==> config.mk <==
export PLATFORM = asap7
export DESIGN_NAME = keypad_matrix_emulator
export DESIGN_NICKNAME = d
export VERILOG_FILES = /design/src/rtl/keypad_matrix_emulator.sv
export SDC_FILE = /design/constraint.sdc
export NUM_CORES = 1
export LEC_CHECK = 0
export BUFFER_PORTS_ARGS = -buffer_cell BUFx3_ASAP7_75t_R
export CAP_MARGIN = 30
export CORE_ASPECT_RATIO = 2
export CORE_MARGIN = 1
export CORE_UTILIZATION = 50
export CORNER = WC
export CTS_BUF_LIST = BUFx4_ASAP7_75t_R BUFx8_ASAP7_75t_R BUFx16f_ASAP7_75t_R
export DETAILED_ROUTE_END_ITERATION = 12
export PLACE_DENSITY_LB_ADDON = 0.08
export SLEW_MARGIN = 40
export SYNTH_ARGS = -nofsm -noshare
export SYNTH_HDL_FRONTEND = slang
export SYNTH_SLANG_ARGS = --single-unit
==> constraint.sdc <==
# times in ps, capacitances in fF
create_clock -name clk -period 640 [get_ports clk]
set_input_delay 64 -clock clk [delete_from_list [all_inputs] [get_ports clk]]
set_output_delay 64 -clock clk [all_outputs]
set_load 0.5 [all_outputs]
==> src/rtl/keypad_matrix_emulator.sv <==
// keypad_matrix_emulator
//   Device-side model of a 4x4 active-low matrix keypad. A keypad scanner
//   drives the row strobes and reads the column returns. Each requested key
//   change is turned into a bounce window in which the affected contact
//   follows a 16-bit LFSR. After the window the change is committed to the
//   clean key state. Only one key changes at a time, lowest index first.
//
// Ports
//   clk          in   1   system clock
//   RSTn         in   1   synchronous reset, active-low
//   key_req      in   16  requested key state, bit k = row k/4, col k%4, 1 = pressed
//   row          in   4   scanner row strobes, active-low
//   col          out  4   column returns, active-low, registered
//   key_settled  out  16  committed clean key state
//   busy         out  1   high while a transition is bouncing or committing
module keypad_matrix_emulator #(
  parameter int unsigned BOUNCE_CYC = 50000,
  parameter logic [15:0] LFSR_SEED  = 16'hACE1
) (
  input  logic        clk,
  input  logic        RSTn,
  input  logic [15:0] key_req,
  input  logic [3:0]  row,
  output logic [3:0]  col,
  output logic [15:0] key_settled,
  output logic        busy
);

  // An all-zero seed would lock the LFSR, so it is replaced by 1.
  localparam logic [15:0] SEED = (LFSR_SEED == 16'h0000) ? 16'h0001 : LFSR_SEED;
  localparam int unsigned CNT_W = (BOUNCE_CYC > 1) ? $clog2(BOUNCE_CYC) : 1;
  localparam logic [CNT_W-1:0] CNT_LOAD = (BOUNCE_CYC > 0) ? CNT_W'(BOUNCE_CYC - 1) : '0;

  typedef enum logic [1:0] {IDLE, BOUNCE, COMMIT} state_t;

  state_t            state;
  state_t            state_next;
  logic [15:0]       key_req_q;
  logic [15:0]       diff;
  logic [3:0]        low_idx;
  logic [3:0]        idx;
  logic              tgt;
  logic [CNT_W-1:0]  cnt;
  logic [15:0]       lfsr;
  logic [15:0]       lfsr_next;
  logic [15:0]       contact;
  logic [3:0]        col_next;

  assign diff = key_req_q ^ key_settled;

  // Taps 16,14,13,11: the feedback bit enters at bit 0 as the register shifts left.
  assign lfsr_next = {lfsr[14:0], lfsr[15] ^ lfsr[13] ^ lfsr[12] ^ lfsr[10]};

  // Lowest differing key index. The descending scan lets the lowest set bit win.
  always_comb begin
    low_idx = '0;
    for (int k = 15; k >= 0; k--) begin
      if (diff[k]) low_idx = 4'(k);
    end
  end

  // State register
  always_ff @(posedge clk) begin
    if (!RSTn) state <= IDLE;
    else       state <= state_next;
  end

  // Next-state logic. A zero-length bounce window goes straight to COMMIT.
  always_comb begin
    state_next = state;
    case (state)
      IDLE:    if (diff != '0) state_next = (BOUNCE_CYC == 0) ? COMMIT : BOUNCE;
      BOUNCE:  if (cnt == '0) state_next = COMMIT;
      COMMIT:  state_next = IDLE;
      default: state_next = IDLE;
    endcase
  end

  // Output logic. The bouncing contact follows the LFSR. All other contacts
  // show the committed state.
  always_comb begin
    busy    = (state != IDLE);
    contact = key_settled;
    if (state == BOUNCE) contact[idx] = lfsr[0];
  end

  // Ideal diode matrix. A column is pulled low by any pressed contact on any
  // selected row. Idle rows contribute nothing.
  always_comb begin
    col_next = 4'hF;
    for (int r = 0; r < 4; r++) begin
      for (int c = 0; c < 4; c++) begin
        if (!row[r] && contact[4*r+c]) col_next[c] = 1'b0;
      end
    end
  end

  // Datapath: request capture, transition latch, bounce timer, LFSR, commit,
  // and the registered column drive.
  always_ff @(posedge clk) begin
    if (!RSTn) begin
      key_req_q   <= '0;
      key_settled <= '0;
      lfsr        <= SEED;
      cnt         <= '0;
      idx         <= '0;
      tgt         <= 1'b0;
      col         <= 4'hF;
    end else begin
      key_req_q <= key_req;
      col       <= col_next;
      case (state)
        IDLE: begin
          if (diff != '0) begin
            idx <= low_idx;
            tgt <= key_req_q[low_idx];
            cnt <= CNT_LOAD;
          end
        end
        BOUNCE: begin
          lfsr <= lfsr_next;
          if (cnt != '0) cnt <= cnt - CNT_W'(1);
        end
        COMMIT:  key_settled[idx] <= tgt;
        default: ;
      endcase
    end
  end

endmodule

# Word level (Yosys, flattened, before mapping)
# Cells that the tools add are included.
[totals]
register_bits = 75
in_bits = 22
[classes]
n_addsub = 1
n_lt_le_gt_ge = 3
eq_ne = 5
n_mux = 45
n_bitwise = 4
n_reduce_logical = 30
[ops]
columns = ["operator", "count"]
rows = [
  ["$mux W4", 16],
  ["$mux W16", 3],
  ["$bwmux W16", 2],
  ["$pmux W16 S2", 1],
  ["$reduce_bool A16 Y1", 2],
  ["$mux W1", 18],
  ["$logic_and A1 B1 Y1", 17],
  ["$logic_not A16 Y1", 1],
  ["$sub A16 B1 Y16 const B", 1],
  ["$xor A16 B16 Y16", 1],
  ["$lt A4 B5 Y1 const B", 2],
  ["$bmux W1 S4", 1],
  ["$demux W1 S4", 1],
  ["$ge A4 B1 Y1 const B", 1],
  ["$logic_not A1 Y1", 4],
  ["$mux W2", 2],
  ["$ne A2 B2 Y1 const B", 2],
  ["$pmux W2 S2", 1],
  ["$reduce_and A2 Y1", 2],
  ["$reduce_bool A2 Y1", 2],
  ["$reduce_and A3 Y1", 1],
  ["$xor A1 B1 Y1", 3],
  ["$eq A2 B1 Y1 const B", 1],
  ["$eq A2 B2 Y1 const B", 1],
  ["2 further kinds", 2],
]

# Longest topological paths before layout
[logic_depth]
depth_word = 19
ltp_mapped = 9
ltp_nobuf = 8

# Worst setup path after synthesis
# Ideal clock, no wire load.
[synth_timing]
kind = "register to register"
from = "register key_settled[11]"
to = "register tgt"
setup_ps = 28.9
arrival_time_ps = 466.0
required_ps = 611.1
path_slack_ps = 145.1
stages_incl_launch_ff = 9
synth_period_minus_slack_ps = 494.9
path_cell_list = "DFFHQNx1 XNOR2x2 OA211x2 OA21x2 OA211x2 AO211x2 OA211x2 NOR3x1 OA31x2"
[synth_via]
elab_chain_cells = 15
[synth_rtl]
columns = ["item", "line_no", "rtl"]
rows = [
  ["start: declaration", "25", "output logic [15:0] key_settled,"],
  ["start signal: indexed assignment", "124", "COMMIT: key_settled[idx] <= tgt;"],
  ["$xor A16 B16 Y16 *", "49", "assign diff = key_req_q ^ key_settled;"],
  ["$mux W4 (12 in a row)", "58", "if (diff[k]) low_idx = 4'(k);"],
  ["$bmux W1 S4", "116", "tgt <= key_req_q[low_idx];"],
  ["$mux W1 (not written as such)", "116", ""],
  ["end signal: assignment", "116", ""],
  ["end: declaration", "42", "logic tgt;"],
]
# Mark *: on every way between the ends. The rest lies on a longest branch, timed or not. The select of a mux whose other input is x is not followed.
# A chain may end at the register's enable or synchronous reset.

# Worst setup path in the final report
[layout_timing]
from = "register key_settled[2]"
to = "register tgt"
[layout_via]
elab_chain_cells = 6
[layout_rtl]
columns = ["item", "line_no"]
rows = [
  ["$xor A16 B16 Y16 *", "49"],
  ["$mux W4 (3 in a row)", "58"],
  ["$bmux W1 S4", "116"],
  ["$mux W1 (not written as such)", "116"],
]
# Marks and branches as above.

==> impl_summary.txt <==
----------------------------------------------------
[Outcome]
  Result of the run ... finished, final reports clean

[Floorplan]
  Starting density of the core ... 0.514
  Die extent in x ... 9.96 µm
  Area inside the core boundary ... ~120 µm²
  Height of the die ... roughly 18 µm
  Number of placement rows ... between 50 and 60
  Overall die area ... ~180 µm²
  Boundary Pins ... 43

[Power]
  Power density over cell area ... between 4000 and 5000 nW/µm²
  Logic pwr share ... 0.304
  Seq pwr share ... 0.441
  Peak supply drop ... between 1 and 1.5 mV
  Power dissipated by switching net loads ... 0.000102 W
  Portion of total power attributed to the clock network ... 0.255
  Total Power Consumption ... between 0.0003 and 0.0004 W
  Fraction of power spent switching nets ... 0.326
  Internal power ... roughly 0.00021 W
  Static leakage ... 874 nW

[Clock tree]
  CTS tree ... built
  Clock-pin slew on the worst setup and hold paths ... around 41 ps
  Number of buffers on the longest clock path ... 2
  Number of setup buffers added after CTS ... 0
  Root buffer cell ... BUFx4_ASAP7_75t_R
  Number of clock buffers inserted by TritonCTS ... 9
  Post-cts hold buffer count ... 16
  Clock latency of the later-clocked register in the worst-skew pair ... between 90 and 100 ps
  Post-CTS Resized ... 0
  H-tree level count ... 3
  Number of sinks handled by clock tree synthesis ... 75

[Drt]
  Wl on M2 ... roughly 400 µm
  DR vias/cell ... between 6 and 7
  Remaining antenna violation count after routing ... 0
  DRC errors left ... 0
  DR vias ... approximately 4400
  M4 wire len ... 66 µm
  Overall routed net length ... between 1000 and 1500 µm
  WL M3 ... a little under 800 µm
  First-pass detailed-route iteration total ... 4
  DRT iter0 DRCs ... slightly above 80
  Wire per inst ... slightly above 2 µm

[Placement]
  Placed cell count ... between 600 and 700
  Global placement routability congestion ... 0.567
  Worst Setup Slack post-DPL ... 123 ps
  Count of buffers from port buffering ... 42
  Post-detail-place hpwl ... 997 µm

[Worst setup path]
  Critical path data required time ... 715 ps
  Chain of cells forming the critical path ... XNOR2x2 -> NAND3x1 -> AO21x1 -> OAI21x1 -> AO211x2 -> OA211x2 -> NOR3x1 -> OA31x2
  Critical path fanouts, max ... 9
  Cell at the slowest stage of the critical path ... DFFHQNx1_ASAP7_75t_R
  Arrival time of data at the critical path endpoint ... 597 ps
  Crit path largest cell delay ... around 110 ps
  Crit path capture type ... flip-flop
  Type of the worst setup path ... reg -> reg
  Startpoint kind of the worst setup timing path ... flip-flop

[Cells and area]
  Share of cells above drive strength 1 ... 0.474
  Number of standard cells in the layout, taps in and fillers out ... between 600 and 700
  N_diodes ... 0
  Most common cell after layout, fill and taps aside ... DFFHQNx1_ASAP7_75t_R
  Area growth from synthesis to layout ... 11.2%
  Count of nets after finishing ... roughly 540
  Fillers ... ~700
  Most frequent cells in the layout ... DFFHQNx1_ASAP7_75t_R (75), NAND2x1_ASAP7_75t_R (55), OA211x2_ASAP7_75t_R (49)

[Timing]
  Clock Skews ... 7.39 ps
  Final Max Slew Viols ... 0
  Total count of hold-check failures in the final report ... 0
  Slew of the pin with the lowest slew margin ... around 170 ps
  Max transition margin ... 0.455
  Max Freq ... about 1.9 GHz
  Period utilisation layout ... 0.816
  Total negative setup slack ... 0 ps
  Unrepaired setup endpoints after global routing ... no
  Hold Worst Slack ... ~18 ps
  # setup viols final ... 0
  Post-layout worst setup margin ... about 120 ps
  Minimum period implied by the final worst setup slack ... 522 ps

[Synthesis]
  Dominant register cell in the synthesized netlist ... DFFHQNx1_ASAP7_75t_R
  FFs w/ async S/R, synth ... 0
  Post-synthesis sequential area ratio ... 0.345
  Cell count after synthesis ... 499
  Post-synthesis instance area ... approximately 63 µm²
  Number of nets produced by synthesis ... 521
  Average size of a mapped cell ... approximately 0.13 µm²
  Total of warnings raised by yosys ... 1
  Post-synthesis sequential element count ... between 70 and 80
  Post-synthesis cell type count ... 33

[GRT]
  Aggregate global routing overflow ... 0
  Pin count of the biggest net entering global routing ... 32
  Wire length of the first global-routing pass ... about 2000 µm
  All-Layer GR Usage ... 0.0905
  Via count of the first global-routing pass ... 4274

[Flow run]
  Count of maximum capacitance violations ... 0

[Hold path]
  Class of the worst hold path ... in -> reg

----------------------------------------------------
layout make-up:
class | count | area, µm² | area share
multi-input cells | 331 | 35.7 | 0.507
flip-flops and latches | 75 | 21.9 | 0.310
repair buffers | 69 | 6.04 | 0.0856
well taps | 116 | 3.38 | 0.0480
inverters | 36 | 1.57 | 0.0223
clock buffers | 11 | 1.41 | 0.0201
clock inverters | 5 | 0.510 | 0.00724
metrics by stage:
stage / instance area (µm²) / utilization
5_1_grt: 70.5 / 0.571
4_1_cts: 70.5 / 0.571
3_3_place_gp: 66.5 / 0.539
3_5_place_dp: 67.4 / 0.546
6_report: 70.5 / 0.571
2_1_floorplan: 63.4 / -
cell families (layout without fill, tap and decap cells):
group / Yosys count / in the layout / share of synthesized area
xor+xnor: 26 / 26 / 0.0660
simple gates: 152 / 152 / 0.227
flops: 75 / 75 / 0.345
compound gates: 153 / 153 / 0.271
buf+inv: 93 / 121 / 0.0915
worst max-delay path, delay by kind of cell, from the launching register on:
family,cells,cell delay (ps)
XOR/XNOR,1,75
AO/OA/AOI/OAI,5,266
flip-flops,1,109
AND/OR/NAND/NOR,2,50
flip-flops by register name (all words and copies together) (netlist names):
register / flops
cnt: 16
key_req_q: 16
key_settled: 16
lfsr: 16
col: 4
idx: 4
state: 2
tgt: 1
power groups by stage:
stage | Clock (W) | Sequential (W) | Combinational [W]
final | 0.0000795 | 0.000137 | 0.0000947
after global routing | 0.0000838 | 0.000138 | 0.0000989
after CTS | 0.0000805 | 0.000137 | 0.0000947
after detailed placement | 0 | 0.000142 | 0.0000930
after global placement | 0 | 0.000143 | 0.0000882
after floorplan | 0 | 0.000138 | 0.0000867
per-layer routing:
metal	track usage	share of wire	up-vias
M7	0	0	-
M6	0	0	0
M5	0.0382	0.044	0
M4	0.0168	0.051	50
M3	0.221	0.60	193
M2	0.155	0.31	2421
M1	-	-	1766
cells in the mapped netlist, types with 2 or more instances:
cell type,instances,share of area
DFFHQNx1_ASAP7_75t_R,75,0.34
BUFx2_ASAP7_75t_R,56,0.064
NAND2x1_ASAP7_75t_R,55,0.076
OA211x2_ASAP7_75t_R,49,0.090
AO21x1_ASAP7_75t_R,39,0.054
AND2x2_ASAP7_75t_R,37,0.051
INVx1_ASAP7_75t_R,36,0.025
OA21x2_ASAP7_75t_R,33,0.053
AND3x1_ASAP7_75t_R,19,0.026
AND4x1_ASAP7_75t_R,18,0.029
XNOR2x2_ASAP7_75t_R,18,0.046
AOI21x1_ASAP7_75t_R,10,0.018
NOR2x1_ASAP7_75t_R,8,0.011
OA33x2_ASAP7_75t_R,8,0.018
XOR2x2_ASAP7_75t_R,7,0.018
OAI21x1_ASAP7_75t_R,6,0.011
AND5x1_ASAP7_75t_R,4,0.0074
AO211x2_ASAP7_75t_R,4,0.015
AND3x4_ASAP7_75t_R,2,0.0064
AND4x2_ASAP7_75t_R,2,0.0037
path summary, 6_finish.rpt:
| kind | start | endpoint | slack, ps | cells after the start |
|---|---|---|---|---|
| max | key_settled[2] | tgt | 118 | 8 |
| min | key_req[14] | key_req_q[14] | 18 | 3 |
| max reg2reg | key_settled[2] | tgt | 118 | 8 |
| min reg2reg | lfsr[5] | lfsr[5] | 95 | 2 |
(Power assumes the default switching activity.)
